This design was run with a modified .lib file in place of the original IHP SG13G2 PDK's. Gate delays, capacitances and power were changed (see the excerpt below), so these are not the results of the original IHP SG13G2. The PDK's .lef, .gds and wire RC files are unchanged.

===== src/rtl/mul_seq_ctrl.sv =====
// Iterative unsigned shift-add multiplier with a start/busy/done handshake.
// Each CALC cycle does one conditional add of the multiplicand into the upper
// product half, then shifts the (WIDTH+1)-bit sum and the lower half right by one.
// After WIDTH iterations the product register holds the full 2*WIDTH-bit result.
module mul_seq_ctrl #(
   parameter int WIDTH = 32,
   parameter int CNT_W = 6
) (
   input  logic               clk,
   input  logic               reset,
   input  logic               start,
   input  logic [WIDTH-1:0]   multiplicand,
   input  logic [WIDTH-1:0]   multiplier,
   output logic               busy,
   output logic               done,
   output logic [2*WIDTH-1:0] product
);

   typedef enum logic [1:0] {
      ST_IDLE = 2'd0,
      ST_CALC = 2'd1,
      ST_DONE = 2'd2
   } state_t;

   localparam logic [CNT_W-1:0] LAST_ITER = CNT_W'(WIDTH - 1);

   state_t               r_state;
   state_t               w_state_nxt;
   logic                 w_accept;
   logic                 r_busy;
   logic                 r_done;
   logic [CNT_W-1:0]     r_cnt;
   logic [WIDTH-1:0]     r_mcand;
   logic [2*WIDTH-1:0]   r_product;
   logic [WIDTH:0]       w_sum;

   // Next-state decode; start is only honoured in IDLE and DONE.
   always_comb begin
      w_state_nxt = r_state;
      w_accept    = 1'b0;
      case (r_state)
         ST_IDLE: begin
            if (start) begin
               w_accept    = 1'b1;
               w_state_nxt = ST_CALC;
            end else begin
               w_state_nxt = ST_IDLE;
            end
         end
         ST_CALC: begin
            if (r_cnt == LAST_ITER) begin
               w_state_nxt = ST_DONE;
            end else begin
               w_state_nxt = ST_CALC;
            end
         end
         ST_DONE: begin
            if (start) begin
               w_accept    = 1'b1;
               w_state_nxt = ST_CALC;
            end else begin
               w_state_nxt = ST_IDLE;
            end
         end
         default: begin
            w_state_nxt = ST_IDLE;
         end
      endcase
   end

   // Conditional add; the extra top bit keeps the carry for the shift.
   always_comb begin
      w_sum = {1'b0, r_product[2*WIDTH-1:WIDTH]};
      if (r_product[0]) begin
         w_sum = {1'b0, r_product[2*WIDTH-1:WIDTH]} + {1'b0, r_mcand};
      end else begin
         w_sum = {1'b0, r_product[2*WIDTH-1:WIDTH]};
      end
   end

   // State register with busy/done registered alongside so they track the state exactly.
   always_ff @(posedge clk) begin
      if (reset) begin
         r_state <= ST_IDLE;
         r_busy  <= 1'b0;
         r_done  <= 1'b0;
      end else begin
         r_state <= w_state_nxt;
         r_busy  <= (w_state_nxt == ST_CALC);
         r_done  <= (w_state_nxt == ST_DONE);
      end
   end

   // Datapath: capture operands on accept, iterate in CALC, otherwise hold the result.
   always_ff @(posedge clk) begin
      if (reset) begin
         r_mcand   <= {WIDTH{1'b0}};
         r_product <= {(2*WIDTH){1'b0}};
         r_cnt     <= {CNT_W{1'b0}};
      end else if (w_accept) begin
         r_mcand   <= multiplicand;
         r_product <= {{WIDTH{1'b0}}, multiplier};
         r_cnt     <= {CNT_W{1'b0}};
      end else if (r_state == ST_CALC) begin
         r_product <= {w_sum, r_product[WIDTH-1:1]};
         r_cnt     <= r_cnt + CNT_W'(1);
      end else begin
         r_mcand   <= r_mcand;
         r_product <= r_product;
         r_cnt     <= r_cnt;
      end
   end

   assign busy    = r_busy;
   assign done    = r_done;
   assign product = r_product;

endmodule


===== config.mk =====
export PLATFORM = ihp-sg13g2
export DESIGN_NAME = mul_seq_ctrl
export DESIGN_NICKNAME = d
export VERILOG_FILES = /design/src/rtl/mul_seq_ctrl.sv
export SDC_FILE = /design/constraint.sdc
export NUM_CORES = 1
export LEC_CHECK = 0
export BUFFER_PORTS_ARGS = -buffer_cell sg13g2_buf_4
export CAP_MARGIN = 20
export CORE_UTILIZATION = 50
export CTS_CLUSTER_DIAMETER = 120
export DETAILED_ROUTE_END_ITERATION = 10
export LIB_FILES = /design/modified/sg13g2_stdcell_typ_1p20V_25C.lib
export PLACE_DENSITY_LB_ADDON = 0.05
export SLEW_MARGIN = 20
export SYNTH_ARGS = -nofsm -noshare
export SYNTH_HDL_FRONTEND = slang
export SYNTH_SLANG_ARGS = --single-unit

===== constraint.sdc =====
create_clock -name clk -period 4.1 [get_ports clk]
set_input_delay 0.41 -clock clk [delete_from_list [all_inputs] [get_ports clk]]
set_output_delay 0.41 -clock clk [all_outputs]
set_load 0.01 [all_outputs]

===== ihp-sg13g2_excerpts/config.mk =====
# Some lines of ihp-sg13g2/config.mk
# A value set with ?= is a default, which the design's own settings replace.
export DONT_USE_CELLS += \
sg13g2_lgcp_1 \
sg13g2_sighold \
sg13g2_slgcp_1 \
sg13g2_dfrbp_2
export MIN_ROUTING_LAYER    ?= Metal2
export MAX_ROUTING_LAYER    ?= Metal5

===== ihp-sg13g2_excerpts/tech.lef =====
# Some lines of ihp-sg13g2/lef/sg13g2_tech.lef
LAYER Metal2
  TYPE ROUTING ;
  DIRECTION VERTICAL ;
  PITCH 0.48 ;
  WIDTH 0.20 ;
END Metal2
LAYER Metal3
  TYPE ROUTING ;
  DIRECTION HORIZONTAL ;
  PITCH 0.42 ;
  WIDTH 0.20 ;
END Metal3
LAYER Metal4
  TYPE ROUTING ;
  DIRECTION VERTICAL ;
  PITCH 0.48 ;
  WIDTH 0.20 ;
END Metal4
LAYER Metal5
  TYPE ROUTING ;
  DIRECTION HORIZONTAL ;
  PITCH 0.42 ;
  WIDTH 0.20 ;
END Metal5
# Some lines of ihp-sg13g2/lef/sg13g2_stdcell.lef
SITE CoreSite
  CLASS CORE ;
  SIZE 0.48 BY 3.78 ;
END CoreSite

===== ihp-sg13g2_excerpts/setRC.tcl =====
# Some lines of ihp-sg13g2/setRC.tcl
# Resistance in kohm and capacitance in pF, per um of wire. Final timing uses extracted values instead.
set_layer_rc -layer Metal2 -resistance 2.53519E-03 -capacitance 1.69121E-04
set_layer_rc -layer Metal3 -resistance 1.54329E-03 -capacitance 1.82832E-04
set_layer_rc -layer Metal4 -resistance 6.31424E-04 -capacitance 1.66454E-04
set_layer_rc -layer Metal5 -resistance 6.84051E-04 -capacitance 8.57431E-05
set_wire_rc -signal -resistance 2.07259E-03 -capacitance 1.73072E-04
set_wire_rc -clock -resistance 2.48603E-03 -capacitance 1.44812E-04

===== ihp-sg13g2_excerpts/modified/cells.lib =====
/* modified .lib (not the original values) */
/* Excerpt of the modified library that the flow read. Cells: for some kinds of gate, the type with
   the most instances after synthesis (run 1). It also covers part of the worst setup path after
   synthesis (run 1). Some of that path's arcs have their delay table, with only the index points
   near the path's slews and loads. Of an arc's conditions, only those that set its delay on the
   path are kept. The other tables are samples, cut to their first index points. Everything else is
   left out. */
/* /design/modified/sg13g2_stdcell_typ_1p20V_25C.lib (modified) */
library (sg13g2_stdcell_typ_1p20V_25C) {
  delay_model : table_lookup;
  capacitive_load_unit (1,pf);
  leakage_power_unit : "1pW";
  time_unit : "1ns";
  voltage_unit : "1V";
  input_threshold_pct_fall : 50;
  input_threshold_pct_rise : 50;
  nom_voltage : 1.2;
  output_threshold_pct_fall : 50;
  output_threshold_pct_rise : 50;
  slew_lower_threshold_pct_fall : 20;
  slew_lower_threshold_pct_rise : 20;
  slew_upper_threshold_pct_fall : 80;
  slew_upper_threshold_pct_rise : 80;
  power_lut_template (POWER_7x7ds1) {
    variable_1 : input_transition_time;
    variable_2 : total_output_net_capacitance;
  }
  lu_table_template (TIMING_DELAY_7x7ds1) {
    variable_1 : input_net_transition;
    variable_2 : total_output_net_capacitance;
  }
  power_lut_template (passive_POWER_7x1ds1) {
    variable_1 : input_transition_time;
  }
  cell (sg13g2_a21o_2) {
    area : 14.5152;
    pin (X) {
      direction : "output";
      function : "((A1*A2)+B1)";
      timing () {
        related_pin : "A1";
        timing_sense : positive_unate;
        timing_type : combinational;
        when : "!B1";
        cell_rise (TIMING_DELAY_7x7ds1) {
          index_1 ("0.0186, 0.0966");
          index_2 ("0.001, 0.0468, 0.078");
          values ( \
            "0.095874, 0.181754, 0.230763", \
            "0.137652, 0.224186, 0.273142" \
          );
        }
      }
    }
    pin (A1) {
      direction : "input";
      capacitance : 0.00281177;
      rise_capacitance : 0.0027787;
      fall_capacitance : 0.00284485;
    }
    pin (A2) {
      direction : "input";
      capacitance : 0.00280561;
      rise_capacitance : 0.00283187;
      fall_capacitance : 0.00277935;
    }
    pin (B1) {
      direction : "input";
      capacitance : 0.00266607;
      rise_capacitance : 0.00271141;
      fall_capacitance : 0.00262074;
    }
  }
  cell (sg13g2_a21oi_1) {
    area : 9.072;
    cell_leakage_power : 123.635;
    pin (Y) {
      direction : "output";
      function : "!((A1*A2)+B1)";
      internal_power () {
        related_pin : "B1";
        rise_power (POWER_7x7ds1) {
          index_1 ("0.0186, 0.0966, 0.174");
          index_2 ("0.001, 0.0234, 0.039");
          values ( \
            "0.00112444, 0.00134879, 0.00132809", \
            "0.00109463, 0.00122401, 0.00124809", \
            "0.00117185, 0.00118562, 0.00121546" \
          );
        }
      }
    }
    pin (A1) {
      direction : "input";
      capacitance : 0.0029235;
      rise_capacitance : 0.00289634;
      fall_capacitance : 0.00295066;
    }
    pin (A2) {
      direction : "input";
      capacitance : 0.00295801;
      rise_capacitance : 0.00300295;
      fall_capacitance : 0.00291307;
    }
    pin (B1) {
      direction : "input";
      capacitance : 0.00279194;
      rise_capacitance : 0.00286034;
      fall_capacitance : 0.00272356;
    }
  }
  cell (sg13g2_and2_1) {
    area : 9.072;
    cell_leakage_power : 108.712;
    pin (X) {
      direction : "output";
      function : "(A*B)";
    }
    pin (A) {
      direction : "input";
      capacitance : 0.0020849;
      rise_capacitance : 0.00208638;
      fall_capacitance : 0.00208341;
    }
    pin (B) {
      direction : "input";
      capacitance : 0.00207962;
      rise_capacitance : 0.00212339;
      fall_capacitance : 0.00203585;
    }
  }
  cell (sg13g2_and3_1) {
    area : 12.7008;
    pin (X) {
      direction : "output";
      function : "(A*B*C)";
      timing () {
        related_pin : "A";
        timing_sense : positive_unate;
        timing_type : combinational;
        cell_fall (TIMING_DELAY_7x7ds1) {
          index_1 ("0.0186, 0.0966");
          index_2 ("0.001, 0.0234");
          values ( \
            "0.0917033, 0.178387", \
            "0.14447, 0.233391" \
          );
        }
      }
    }
    pin (A) {
      direction : "input";
      capacitance : 0.00207929;
      rise_capacitance : 0.00207345;
      fall_capacitance : 0.00208512;
    }
    pin (B) {
      direction : "input";
      capacitance : 0.00206182;
      rise_capacitance : 0.00209635;
      fall_capacitance : 0.00202728;
    }
    pin (C) {
      direction : "input";
      capacitance : 0.00206843;
      rise_capacitance : 0.00211282;
      fall_capacitance : 0.00202405;
    }
  }
  cell (sg13g2_buf_1) {
    area : 7.2576;
    cell_leakage_power : 179.817;
    pin (X) {
      direction : "output";
      function : "A";
    }
    pin (A) {
      direction : "input";
      capacitance : 0.00183335;
      rise_capacitance : 0.00185711;
      fall_capacitance : 0.00180958;
    }
  }
  cell (sg13g2_buf_4) {
    area : 14.5152;
    pin (X) {
      direction : "output";
      function : "A";
      timing () {
        related_pin : "A";
        timing_sense : positive_unate;
        timing_type : combinational;
        cell_fall (TIMING_DELAY_7x7ds1) {
          index_1 ("0.0186, 0.0966");
          index_2 ("0.001, 0.0936, 0.156");
          values ( \
            "0.0955402, 0.193768, 0.24795", \
            "0.152763, 0.252534, 0.306956" \
          );
        }
      }
    }
    pin (A) {
      direction : "input";
      capacitance : 0.00299874;
      rise_capacitance : 0.00312595;
      fall_capacitance : 0.00287154;
    }
  }
  cell (sg13g2_dfrbpq_1) {
    area : 48.9888;
    cell_leakage_power : 638.145;
    pin (Q) {
      direction : "output";
      function : "IQ";
      timing () {
        related_pin : "CLK";
        timing_sense : non_unate;
        timing_type : rising_edge;
        cell_rise (TIMING_DELAY_7x7ds1) {
          index_1 ("0.0186, 0.0966");
          index_2 ("0.001, 0.0234");
          values ( \
            "0.146933, 0.208263", \
            "0.18225, 0.24412" \
          );
        }
      }
    }
    pin (CLK) {
      direction : "input";
      capacitance : 0.00324053;
      rise_capacitance : 0.00347414;
      fall_capacitance : 0.00296797;
      internal_power () {
        rise_power (passive_POWER_7x1ds1) {
          index_1 ("0.0186, 0.0966");
          values ( \
            "0.010384, 0.0100209" \
          );
        }
      }
    }
    pin (D) {
      direction : "input";
      capacitance : 0.00166096;
      rise_capacitance : 0.00164915;
      fall_capacitance : 0.00167277;
    }
    pin (RESET_B) {
      direction : "input";
      capacitance : 0.00595139;
      rise_capacitance : 0.00596301;
      fall_capacitance : 0.0059417;
    }
    ff (IQ,IQN) {
      clear : "RESET_B'";
      clocked_on : "CLK";
      next_state : "D";
    }
  }
  cell (sg13g2_inv_1) {
    area : 5.4432;
    cell_leakage_power : 100.175;
    pin (Y) {
      direction : "output";
      function : "!(A)";
      timing () {
        related_pin : "A";
        timing_sense : negative_unate;
        timing_type : combinational;
        cell_rise (TIMING_DELAY_7x7ds1) {
          index_1 ("0.0186, 0.0966, 0.174");
          index_2 ("0.001, 0.0234, 0.039");
          values ( \
            "0.0283793, 0.117158, 0.176829", \
            "0.0549701, 0.175783, 0.237832", \
            "0.0682538, 0.222221, 0.291507" \
          );
        }
      }
    }
    pin (A) {
      direction : "input";
      capacitance : 0.00235131;
      rise_capacitance : 0.00239374;
      fall_capacitance : 0.00230888;
    }
  }
  cell (sg13g2_mux2_1) {
    area : 18.144;
    cell_leakage_power : 332.558;
    pin (X) {
      direction : "output";
      function : "(!S*A0)+(S*A1)";
      timing () {
        related_pin : "A0";
        timing_sense : positive_unate;
        timing_type : combinational;
        cell_rise (TIMING_DELAY_7x7ds1) {
          index_1 ("0.0186, 0.0966");
          index_2 ("0.001, 0.0234, 0.039");
          values ( \
            "0.0754296, 0.142855, 0.185236", \
            "0.109336, 0.177079, 0.219553" \
          );
        }
      }
    }
    pin (A0) {
      direction : "input";
      capacitance : 0.00211322;
      rise_capacitance : 0.00214549;
      fall_capacitance : 0.00208094;
    }
    pin (A1) {
      direction : "input";
      capacitance : 0.0021923;
      rise_capacitance : 0.00222444;
      fall_capacitance : 0.00216016;
    }
    pin (S) {
      direction : "input";
      capacitance : 0.00383824;
      rise_capacitance : 0.00387341;
      fall_capacitance : 0.00380306;
    }
  }
  cell (sg13g2_nand2_1) {
    area : 7.2576;
    cell_leakage_power : 73.9335;
    pin (Y) {
      direction : "output";
      function : "!(A*B)";
      timing () {
        related_pin : "A";
        timing_sense : negative_unate;
        timing_type : combinational;
        cell_rise (TIMING_DELAY_7x7ds1) {
          index_1 ("0.0186, 0.0966");
          index_2 ("0.001, 0.0234, 0.039");
          values ( \
            "0.0249898, 0.0955463, 0.143106", \
            "0.0480762, 0.142464, 0.19172" \
          );
        }
      }
      internal_power () {
        related_pin : "B";
        rise_power (POWER_7x7ds1) {
          index_1 ("0.0186, 0.0966, 0.174");
          index_2 ("0.001, 0.0234");
          values ( \
            "0.00159206, 0.00171248", \
            "0.00146756, 0.00160138", \
            "0.00156251, 0.00155105" \
          );
        }
      }
    }
    pin (A) {
      direction : "input";
      capacitance : 0.00294365;
      rise_capacitance : 0.00298619;
      fall_capacitance : 0.0029011;
    }
    pin (B) {
      direction : "input";
      capacitance : 0.00303768;
      rise_capacitance : 0.00315795;
      fall_capacitance : 0.0029174;
    }
  }
  cell (sg13g2_nor2_1) {
    area : 7.2576;
    cell_leakage_power : 127.702;
    pin (Y) {
      direction : "output";
      function : "!(A+B)";
    }
    pin (A) {
      direction : "input";
      capacitance : 0.00307109;
      rise_capacitance : 0.0030423;
      fall_capacitance : 0.00309987;
    }
    pin (B) {
      direction : "input";
      capacitance : 0.00294825;
      rise_capacitance : 0.0030227;
      fall_capacitance : 0.00287379;
    }
  }
  cell (sg13g2_nor4_2) {
    area : 21.7728;
    pin (Y) {
      direction : "output";
      function : "!(A+B+C+D)";
      timing () {
        related_pin : "A";
        timing_sense : negative_unate;
        timing_type : combinational;
        cell_fall (TIMING_DELAY_7x7ds1) {
          index_1 ("0.0966, 0.174, 0.3294");
          index_2 ("0.001, 0.0468");
          values ( \
            "0.0509532, 0.10954", \
            "0.0681209, 0.140897", \
            "0.0921126, 0.188981" \
          );
        }
      }
    }
    pin (A) {
      direction : "input";
      capacitance : 0.00581647;
      rise_capacitance : 0.00574927;
      fall_capacitance : 0.00588365;
    }
    pin (B) {
      direction : "input";
      capacitance : 0.00577433;
      rise_capacitance : 0.00575681;
      fall_capacitance : 0.00579185;
    }
    pin (C) {
      direction : "input";
      capacitance : 0.00572878;
      rise_capacitance : 0.00575715;
      fall_capacitance : 0.00570041;
    }
    pin (D) {
      direction : "input";
      capacitance : 0.00558931;
      rise_capacitance : 0.00577587;
      fall_capacitance : 0.00540275;
    }
  }
  cell (sg13g2_o21ai_1) {
    area : 9.072;
    cell_leakage_power : 93.7136;
    pin (Y) {
      direction : "output";
      function : "!((A1+A2)*B1)";
      timing () {
        related_pin : "A2";
        timing_sense : negative_unate;
        timing_type : combinational;
        cell_rise (TIMING_DELAY_7x7ds1) {
          index_1 ("0.0186, 0.0966");
          index_2 ("0.001, 0.0234, 0.039");
          values ( \
            "0.0760289, 0.281273, 0.420857", \
            "0.114267, 0.32759, 0.467631" \
          );
        }
      }
    }
    pin (A1) {
      direction : "input";
      capacitance : 0.00266352;
      rise_capacitance : 0.0027367;
      fall_capacitance : 0.00259035;
    }
    pin (A2) {
      direction : "input";
      capacitance : 0.00263907;
      rise_capacitance : 0.00278676;
      fall_capacitance : 0.00249139;
    }
    pin (B1) {
      direction : "input";
      capacitance : 0.00253561;
      rise_capacitance : 0.0026067;
      fall_capacitance : 0.00246452;
    }
  }
  cell (sg13g2_or2_1) {
    area : 9.072;
    cell_leakage_power : 86.1713;
    pin (X) {
      direction : "output";
      function : "(A+B)";
    }
    pin (A) {
      direction : "input";
      capacitance : 0.00192563;
      rise_capacitance : 0.00191825;
      fall_capacitance : 0.00193299;
    }
    pin (B) {
      direction : "input";
      capacitance : 0.00179175;
      rise_capacitance : 0.00183219;
      fall_capacitance : 0.00175131;
    }
  }
  cell (sg13g2_or4_1) {
    area : 14.5152;
    pin (X) {
      direction : "output";
      function : "(A+B+C+D)";
      timing () {
        related_pin : "D";
        timing_sense : positive_unate;
        timing_type : combinational;
        cell_fall (TIMING_DELAY_7x7ds1) {
          index_1 ("0.0186, 0.0966, 0.174");
          index_2 ("0.001, 0.0234, 0.039");
          values ( \
            "0.15901, 0.257006, 0.304349", \
            "0.188231, 0.286627, 0.33354", \
            "0.215319, 0.314166, 0.361424" \
          );
        }
      }
    }
    pin (A) {
      direction : "input";
      capacitance : 0.00201852;
      rise_capacitance : 0.0020288;
      fall_capacitance : 0.00200825;
    }
    pin (B) {
      direction : "input";
      capacitance : 0.00194778;
      rise_capacitance : 0.00197516;
      fall_capacitance : 0.00192041;
    }
    pin (C) {
      direction : "input";
      capacitance : 0.00192222;
      rise_capacitance : 0.00196199;
      fall_capacitance : 0.00188247;
    }
    pin (D) {
      direction : "input";
      capacitance : 0.00185819;
      rise_capacitance : 0.00193952;
      fall_capacitance : 0.00177685;
    }
  }
  cell (sg13g2_tiehi) {
    area : 7.2576;
    cell_leakage_power : 76.6473;
    pin (L_HI) {
      direction : "output";
      function : "1";
    }
  }
  cell (sg13g2_xnor2_1) {
    area : 14.5152;
    cell_leakage_power : 214.244;
    pin (Y) {
      direction : "output";
      function : "!(A^B)";
      timing () {
        related_pin : "A";
        timing_sense : non_unate;
        timing_type : combinational;
        cell_rise (TIMING_DELAY_7x7ds1) {
          index_1 ("0.0186, 0.0966, 0.174");
          index_2 ("0.001, 0.0234, 0.039");
          values ( \
            "0.0641874, 0.21997, 0.326089", \
            "0.0966866, 0.257928, 0.364477", \
            "0.116876, 0.290713, 0.398183" \
          );
        }
      }
    }
    pin (A) {
      direction : "input";
      capacitance : 0.00455365;
      rise_capacitance : 0.00458053;
      fall_capacitance : 0.00452677;
    }
    pin (B) {
      direction : "input";
      capacitance : 0.00412153;
      rise_capacitance : 0.00413878;
      fall_capacitance : 0.00410428;
    }
  }
}

(results with the modified .lib)
# Use of the excerpt's cells after synthesis (run 1)
[synth_cells_by_type] lib_cell="nand2_1" n=195 area_um2=1415.2
[synth_cells_by_type] lib_cell="a21oi_1" n=146 area_um2=1324.5
[synth_cells_by_type] lib_cell="nor2_1" n=106 area_um2=769.3
[synth_cells_by_type] lib_cell="dfrbpq_1" n=104 area_um2=5094.8
[synth_cells_by_type] lib_cell="buf_1" n=83 area_um2=602.4
[synth_cells_by_type] lib_cell="o21ai_1" n=61 area_um2=553.4
[synth_cells_by_type] lib_cell="inv_1" n=34 area_um2=185.1
[synth_cells_by_type] lib_cell="xnor2_1" n=32 area_um2=464.5
[synth_cells_by_type] lib_cell="and2_1" n=16 area_um2=145.2
[synth_cells_by_type] lib_cell="and3_1" n=10 area_um2=127.0
[synth_cells_by_type] lib_cell="buf_4" n=9 area_um2=130.6
[synth_cells_by_type] lib_cell="or2_1" n=9 area_um2=81.6
[synth_cells_by_type] lib_cell="mux2_1" n=4 area_um2=72.6
[synth_cells_by_type] lib_cell="or4_1" n=4 area_um2=58.1
[synth_cells_by_type] lib_cell="a21o_2" n=2 area_um2=29.0
[synth_cells_by_type] lib_cell="nor4_2" n=1 area_um2=21.8
[synth_cells_by_type] lib_cell="tiehi" n=1 area_um2=7.3
[synth_cells_by_type] lib_cell="types not in the excerpt (19)" n=176 area_um2=2099.0
[synth_cells_by_type] lib_cell="total" n=993 area_um2=13181.4

# Worst setup path after synthesis (run 1), arc by arc
# Ideal clock, no wire load.
[synth_launch] path_kind="flip-flop to flip-flop" launch_clock_arrival_ns=0.0000
[synth_arcs] lib_cell="dfrbpq_1" pins="CLK -> Q" edges="rise -> rise" in_slew_ns=0.0000 load_pF=0.0170 cell_delay_ns=0.1824 t_out_ns=0.1824
[synth_arcs] lib_cell="buf_8" pins="A -> X" edges="rise -> rise" in_slew_ns=0.0740 load_pF=0.0172 cell_delay_ns=0.1364 t_out_ns=0.3188
[synth_arcs] lib_cell="a22oi_1" pins="B2 -> Y" edges="rise -> fall" in_slew_ns=0.0379 load_pF=0.0054 cell_delay_ns=0.0665 t_out_ns=0.3853
[synth_arcs] lib_cell="o21ai_1" pins="A2 -> Y" edges="fall -> rise" in_slew_ns=0.0755 load_pF=0.0031 cell_delay_ns=0.1240 t_out_ns=0.5093
[synth_arcs] lib_cell="buf_4" pins="A -> X" edges="rise -> rise" in_slew_ns=0.0983 load_pF=0.0141 cell_delay_ns=0.1898 t_out_ns=0.6991
[synth_arcs] lib_cell="a21o_2" pins="A1 -> X" edges="rise -> rise" in_slew_ns=0.0532 load_pF=0.0049 cell_delay_ns=0.1217 t_out_ns=0.8208
[synth_arcs] lib_cell="a21o_2" pins="A1 -> X" edges="rise -> rise" in_slew_ns=0.0328 load_pF=0.0070 cell_delay_ns=0.1149 t_out_ns=0.9356
[synth_arcs] lib_cell="buf_8" pins="A -> X" edges="rise -> rise" in_slew_ns=0.0369 load_pF=0.0194 cell_delay_ns=0.1101 t_out_ns=1.0457
[synth_arcs] lib_cell="and4_1" pins="B -> X" edges="rise -> rise" in_slew_ns=0.0368 load_pF=0.0055 cell_delay_ns=0.2296 t_out_ns=1.2754
[synth_arcs] lib_cell="o21ai_1" pins="A1 -> Y" edges="rise -> fall" in_slew_ns=0.0769 load_pF=0.0029 cell_delay_ns=0.0974 t_out_ns=1.3728
[synth_arcs] lib_cell="buf_4" pins="A -> X" edges="fall -> fall" in_slew_ns=0.0561 load_pF=0.0144 cell_delay_ns=0.1373 t_out_ns=1.5101
[synth_arcs] lib_cell="a221oi_1" pins="A2 -> Y" edges="fall -> rise" in_slew_ns=0.0418 load_pF=0.0088 cell_delay_ns=0.2185 t_out_ns=1.7286
[synth_arcs] lib_cell="nor4_2" pins="A -> Y" edges="rise -> fall" in_slew_ns=0.1975 load_pF=0.0140 cell_delay_ns=0.0935 t_out_ns=1.8220
[synth_arcs] lib_cell="or4_1" pins="D -> X" edges="fall -> fall" in_slew_ns=0.0628 load_pF=0.0050 cell_delay_ns=0.1932 t_out_ns=2.0153
[synth_arcs] lib_cell="and3_1" pins="A -> X" edges="fall -> fall" in_slew_ns=0.0555 load_pF=0.0031 cell_delay_ns=0.1248 t_out_ns=2.1401
[synth_arcs] lib_cell="nor3_1" pins="A -> Y" edges="fall -> rise" in_slew_ns=0.0357 load_pF=0.0016 cell_delay_ns=0.0732 t_out_ns=2.2133
[synth_capture] arrival_time_ns=2.2133 required_ns=3.9797 slack_ns=1.7664

(results with the modified .lib)
==> impl_metrics.toml, run 1 <==
[placement]
place_hpwl_um = 22030
gp_routability_congestion = 0.5642
placed_area_um2 = 15260
port-buffer-count = 132

[drt]
first_pass_iters = 4
drt-metal2-wl_um = 13260
viasPerCell = 5.667
num_vias = 6891
drt_iter0_drc = 379
wl_um = 27440
wl_per_cell_um = 22.57
wl_metal3_um = 13530
wl_metal4_um = 657
drc_errors = 0
ant_nets = 0

[sta]
drv_fanout = 1
slew_violations = 0
finalCriticalPeriod_ns = 2.510
slew_headroom_pct = 84.90
period_share_pct = 61.21
finalHoldViolations = 0
grt_setup_unrepaired = "false"
setup_violations = 0
setup_tns_ns = 0
max_freq_ghz = 0.3985
finalClockSkew_ns = 0.008183
tightest_slew_ns = 0.3786

[clock_tree]
hold_buffers = 0
cts_tree = "done"
cts-root-buf = "buf_8"
clkSinkCount = 104
cts_buffer_depth = 2
cts_htree_levels = 4
cts_buffers = 17
cts_setup_buffers = 0
clk_latency_ns = 0.46
cts.repair.resized = 0
clk_pin_slew_ns = 0.05

[worst_setup_path]
required_ns = 4.43
ff2ff_setup_slack_ns = 1.59
r2r_end = "product[62]"
path_class = "reg2reg"
critPathCaptureType = "flip-flop"
critPathArrivalTime_ns = 2.84
rr_worst_depth = 11
cp_max_fo = 7
startpoint_type = "flip-flop"
rr_startpoint = "r_mcand[0]"

[cells_and_area]
final-seq-area_um2 = 5095
fillers = 1434
drive_gt1_share_pct = 13.49
fin_nets = 1277
syn2layout_area_growth_pct = 22.35
multi_input_area_um2 = 6789
postLayoutCellArea_um2 = 16130
n_antenna_cell = 0

[worst_hold_path]
whs_endpoint = "r_mcand[3]"
min_from = "multiplicand[3]"
worstHoldPathType = "in2reg"
hold_depth = 3

[yosys]
postSynthCellCount = 993
syn_area_um2 = 13180
yosysSeqAreaShare_pct = 38.65
synth.avg_cell_area_um2 = 13.27
ys.flop_type = "dfrbpq_1"
synth.ff_latch_count = 104
ys_warn_count = 1
synth_cell_types = 36

[run]
maxCapViolCount = 0

[grt]
grt_max_degree = 17
grt-ovfl-total = 0
grt_pass1_wl_um = 43550
grt_pass1_vias = 6975
antenna_found_initial = 0
track_usage_pct = 9.592

[floorplan]
die_height_um = 197.4
start_util_pct = 51.33
nWellTaps = 0
io_pins = 133
fp-row-count = 42
die_w_um = 197.4
core_area_um2 = 25680
die-area_um2 = 38950

[power_and_ir_drop]
p_per_area_nw_per_um2 = 149.6
leakage_nw = 895.8
ir_drop_mv = 3.659

[status]
violations = "fanout limit"
status = "finished with violations"
-- metrics by stage --
step / setup slack (ns) / cells / total power, W / hold slack [ns] / util (%)
final: 1.590 / 1216 / 0.002413 / 0.1604 / 62.80
after global routing: 1.332 / 1216 / 0.002509 / 0.1178 / 62.80
after CTS: 1.603 / 1216 / 0.002431 / 0.1307 / 62.80
after detailed placement: 1.626 / 1191 / 0.001655 / 0.2727 / 59.43
after global placement: 1.692 / 1191 / 0.001652 / 0.2706 / 59.43
after floorplan: 1.766 / 1096 / 0.001554 / 0.2890 / -
-- cell usage after synthesis (2+ instances only) --
library cell | number | share of area, %
buf_2 | 2 | 0.14
or2_1 | 9 | 0.62
xnor2_1 | 32 | 3.5
xor2_1 | 14 | 1.5
or4_1 | 4 | 0.44
nand4_1 | 6 | 0.50
a21o_2 | 2 | 0.22
nor3_1 | 43 | 3.0
buf_8 | 15 | 2.7
a21o_1 | 10 | 0.96
nand3b_1 | 3 | 0.29
mux2_1 | 4 | 0.55
nand2b_1 | 8 | 0.55
a221oi_1 | 11 | 1.2
o21ai_1 | 61 | 4.2
nor2b_1 | 6 | 0.41
nor4_1 | 9 | 0.74
buf_1 | 83 | 4.6
a21oi_1 | 146 | 10
or3_1 | 5 | 0.48
and3_1 | 10 | 0.96
nand2_1 | 195 | 11
and2_1 | 16 | 1.1
dfrbpq_1 | 104 | 39
buf_4 | 9 | 0.99
a22oi_1 | 7 | 0.58
and4_1 | 4 | 0.44
inv_1 | 34 | 1.4
nand3_1 | 29 | 2.0
nor2_1 | 106 | 5.8
-- kinds of logic after synthesis --
group,Yosys count,share of synthesized area [%]
AOI/OAI and AO/OA,237,17.22
xor gates and xnor gates,46,5.065
buffers and inverters,143,9.787
DFF,104,38.65
muxes,5,0.7020
other,1,0.05506
and+or+nand+nor,457,28.52
-- routing by layer --
metal,track usage (%),vias up,part of all wire (%)
Metal5,0,-,0
Metal4,0.02280,0,2.4
Metal3,16.82,121,49
Metal2,21.99,3062,48
Metal1,-,3708,-
-- report_power, final --
part	switching, W	internal [W]	total, W
combinational	0.000158	0.0000931	0.000251
sequential	0.0000402	0.00134	0.00138
clock	0.000314	0.000463	0.000778
-- cell usage in the layout (no fill, tap or decap), types with 2 or more instances in the layout --
cell type / n
a21o_1: 10
a21o_2: 2
a21oi_1: 146
a221oi_1: 11
a22oi_1: 7
and2_1: 16
and3_1: 10
and4_1: 4
buf_1: 72
buf_16: 16
buf_4: 140
dfrbpq_1: 104
inv_1: 34
mux2_1: 4
nand2_1: 195
nand2b_1: 8
nand3_1: 29
nand3b_1: 3
nand4_1: 6
nor2_1: 106
nor2b_1: 6
nor3_1: 43
nor4_1: 9
o21ai_1: 61
or2_1: 9
or3_1: 5
or4_1: 4
tiehi: 104
xnor2_1: 32
xor2_1: 14
-- area by class of cell --
| cell class | count | share of cell area (%) |
|---|---|---|
| multi-input cells | 745 | 42.10 |
| flip-flops and latches | 104 | 31.59 |
| repair buffers | 204 | 15.12 |
| clock buffers | 25 | 5.366 |
| tie cells | 104 | 4.680 |
| inverters | 34 | 1.147 |
-- state kept, by name, indices dropped and copies added, names as in the netlist --
signal,cells
r_cnt,6
r_state,2
r_mcand,32
product,64
-- how the worst max path moves through the flow --
stage / startpoint / endpoint / slack (ns) / depth (start not counted)
2_1_floorplan: product[33] / product[61] / 1.77 / 15
3_3_place_gp: r_mcand[1] / product[62] / 1.69 / 11
3_5_place_dp: r_mcand[0] / product[62] / 1.63 / 11
4_1_cts: r_mcand[0] / product[62] / 1.60 / 11
5_1_grt: product[33] / product[62] / 1.33 / 11
6_report: r_mcand[0] / product[62] / 1.59 / 11
-- critical path, cell delays in order, from the launching register on --
cell	delay (ns)
dfrbpq_1	0.23
a22oi_1	0.13
o21ai_1	0.29
a21o_2	0.21
a21o_2	0.16
and4_1	0.27
o21ai_1	0.24
a221oi_1	0.31
nor4_2	0.11
o21ai_1	0.17
o21ai_1	0.13
o21ai_1	0.13
(Power assumes the default switching activity.)
==> run 2: changes to the inputs <==
- clock period: 4.1 -> 2.6 ns (I/O delays scaled with it)
(results with the modified .lib)
==> run 2 against run 1 <==
  * The run still ends with fanout limit unresolved
  * Final cell count increased by 3.5%
  * Critical path type unchanged
  * Sequential share of layout area decreased by 1.3 points
  * Sequential power increased by 58%
  * Wire length increased by 1.4%
  * Global-route usage about the same
  * Setup slack got worse by 1.4 ns
  * Via count increased by 0.59%
  * Final area increased by 4.3%
  * Count of clock-buffer cells in the layout unchanged
  * Non-clock buffer count increased by 42
  * Highest routed layer unchanged
  * Clock power increased by 57%
  * Total power increased by 59%
==> impl_metrics.toml, run 2 (synthesized netlist as in run 1, its figures left out) <==
[cells_and_area]
utilization_pct = 65.49
largest_reg_flops = 64
final_cells = 1258
syn2layout_area_growth_pct = 27.58
final_common_cell = "nand2_1"
drive_gt1_share_pct = 13.20
fin_nets = 1319
n_antenna_cell = 0
fillers = 1338
final_cell_mix = "nand2_1, a21oi_1, buf_4"

[sta]
setup_violations = 0
slew_headroom_pct = 86.06
finalCriticalPeriod_ns = 2.370
finalClockSkew_ns = 0.006165
slew_violations = 0
finalHoldViolations = 0
period_share_pct = 91.14
max_freq_ghz = 0.4220
tightest_slew_ns = 0.3496
whs_ns = 0.02129
drv_fanout = 1
setup_slack_ns = 0.2303

[drt]
num_vias = 6932
drt_iter0_drc = 397
first_pass_iters = 4
wl_per_cell_um = 22.12
drc_errors = 0
wl_um = 27830
ant_nets = 0
viasPerCell = 5.510

[floorplan]
core_area_um2 = 25680
die-area_um2 = 38950
die_w_um = 197.4
io_pins = 133
die_height_um = 197.4
fp-row-count = 42
start_util_pct = 51.33
nWellTaps = 0

[worst_setup_path]
worst_path_most_repeated_cell = "nand3b_1"
required_ns = 2.93
critPathArrivalTime_ns = 2.70
rr_worst_depth = 12
critPathCaptureType = "flip-flop"
crit_slowest_cell = "and4_1"
cp_max_fo = 7
crit_chain = "xor2_1 > nand3b_1 > nor4_2 > and2_1 > and4_1 > o21ai_1 > buf_1 > a221oi_1 > nor3_1 > nand3b_1 > xnor2_1 > a21oi_1"
startpoint_type = "flip-flop"
crit_buf_inv = 1
r2r_end = "product[59]"
rr_startpoint = "r_mcand[14]"
cpPeakStageDelay_ns = 0.32
cp_top_family = "simple AND/OR/NAND/NOR gates"
ff2ff_setup_slack_ns = 0.23
path_class = "reg2reg"

[placement]
dp_slack_ns = 0.1823
dp_cells = 1189
place_hpwl_um = 21740
port-buffer-count = 132
gp_routability_congestion = 0.5681

[power_and_ir_drop]
p_per_area_nw_per_um2 = 227.7
power_w = 0.003829
leakage_nw = 874.9
ir_drop_mv = 5.506

[clock_tree]
clk_latency_ns = 0.45
cts_htree_levels = 4
cts_tree = "done"
clk_pin_slew_ns = 0.05
clkSinkCount = 104
cts_buffer_depth = 2
cts-root-buf = "buf_8"
cts_buffers = 17

[worst_hold_path]
min_from = "multiplier[30]"
hold_depth = 3
whs_endpoint = "product[30]"
worstHoldPathType = "in2reg"

[grt]
track_usage_pct = 9.577
grt-ovfl-total = 0
grt_pass1_wl_um = 43720
grt_pass1_vias = 6978
grt_max_degree = 17
antenna_found_initial = 0

[status]
status = "finished with violations"
violations = "fanout limit"

[run]
maxCapViolCount = 0
-- run 2: per-layer routing --
metal	global-route usage, %	vias up	wire length, µm
Metal1	-	3791	-
Metal2	22.20	3036	13890
Metal3	16.59	105	13320
Metal4	0.04560	0	619
Metal5	0	-	0
-- run 2: cell type report --
class	count	area (µm²)	share of cell area (%)
clock buffer	25	865.5	5.146
inverter	34	185.1	1.100
multi-input combinational	745	6800	40.44
sequential	104	5095	30.29
tie	104	754.8	4.488
timing repair buffer	246	3117	18.53
-- run 2: power by group --
group | internal [W] | total [W] | switching, W
logic | 0.000169 | 0.000424 | 0.000254
registers | 0.00212 | 0.00218 | 0.0000631
clock network | 0.000730 | 0.00122 | 0.000492
-- run 2: how the worst max path moves through the flow --
stage	endpoint	cells past startpoint	from	slack (ns)
after floorplan	product[61]	15	product[33]	0.27
after global placement	product[61]	11	r_mcand[1]	0.20
after detailed placement	product[61]	11	r_mcand[1]	0.18
after CTS	product[61]	11	r_mcand[1]	0.14
after global routing	product[59]	12	r_mcand[14]	-0.03
final	product[59]	12	r_mcand[14]	0.23
-- run 2: tightest hold or removal path, stage by stage --
cell and delay [ns]:
buf_4 0.09, a21oi_1 0.07, nor2_1 0.03
-- run 2: timing repair --
item	CTS	global route
gates resized for setup	0	1
setup endpoints to repair	0	4
hold buffers	20	21
setup buffers	0	3
hold endpoints to repair	20	21
-- run 2: through the flow --
stage | cell area [µm²] | TNS (ns)
after floorplan | 13930 | 0
after global placement | 15250 | 0
after detailed placement | 15250 | 0
after CTS | 16440 | 0
after global routing | 16820 | -0.03672
final | 16820 | 0
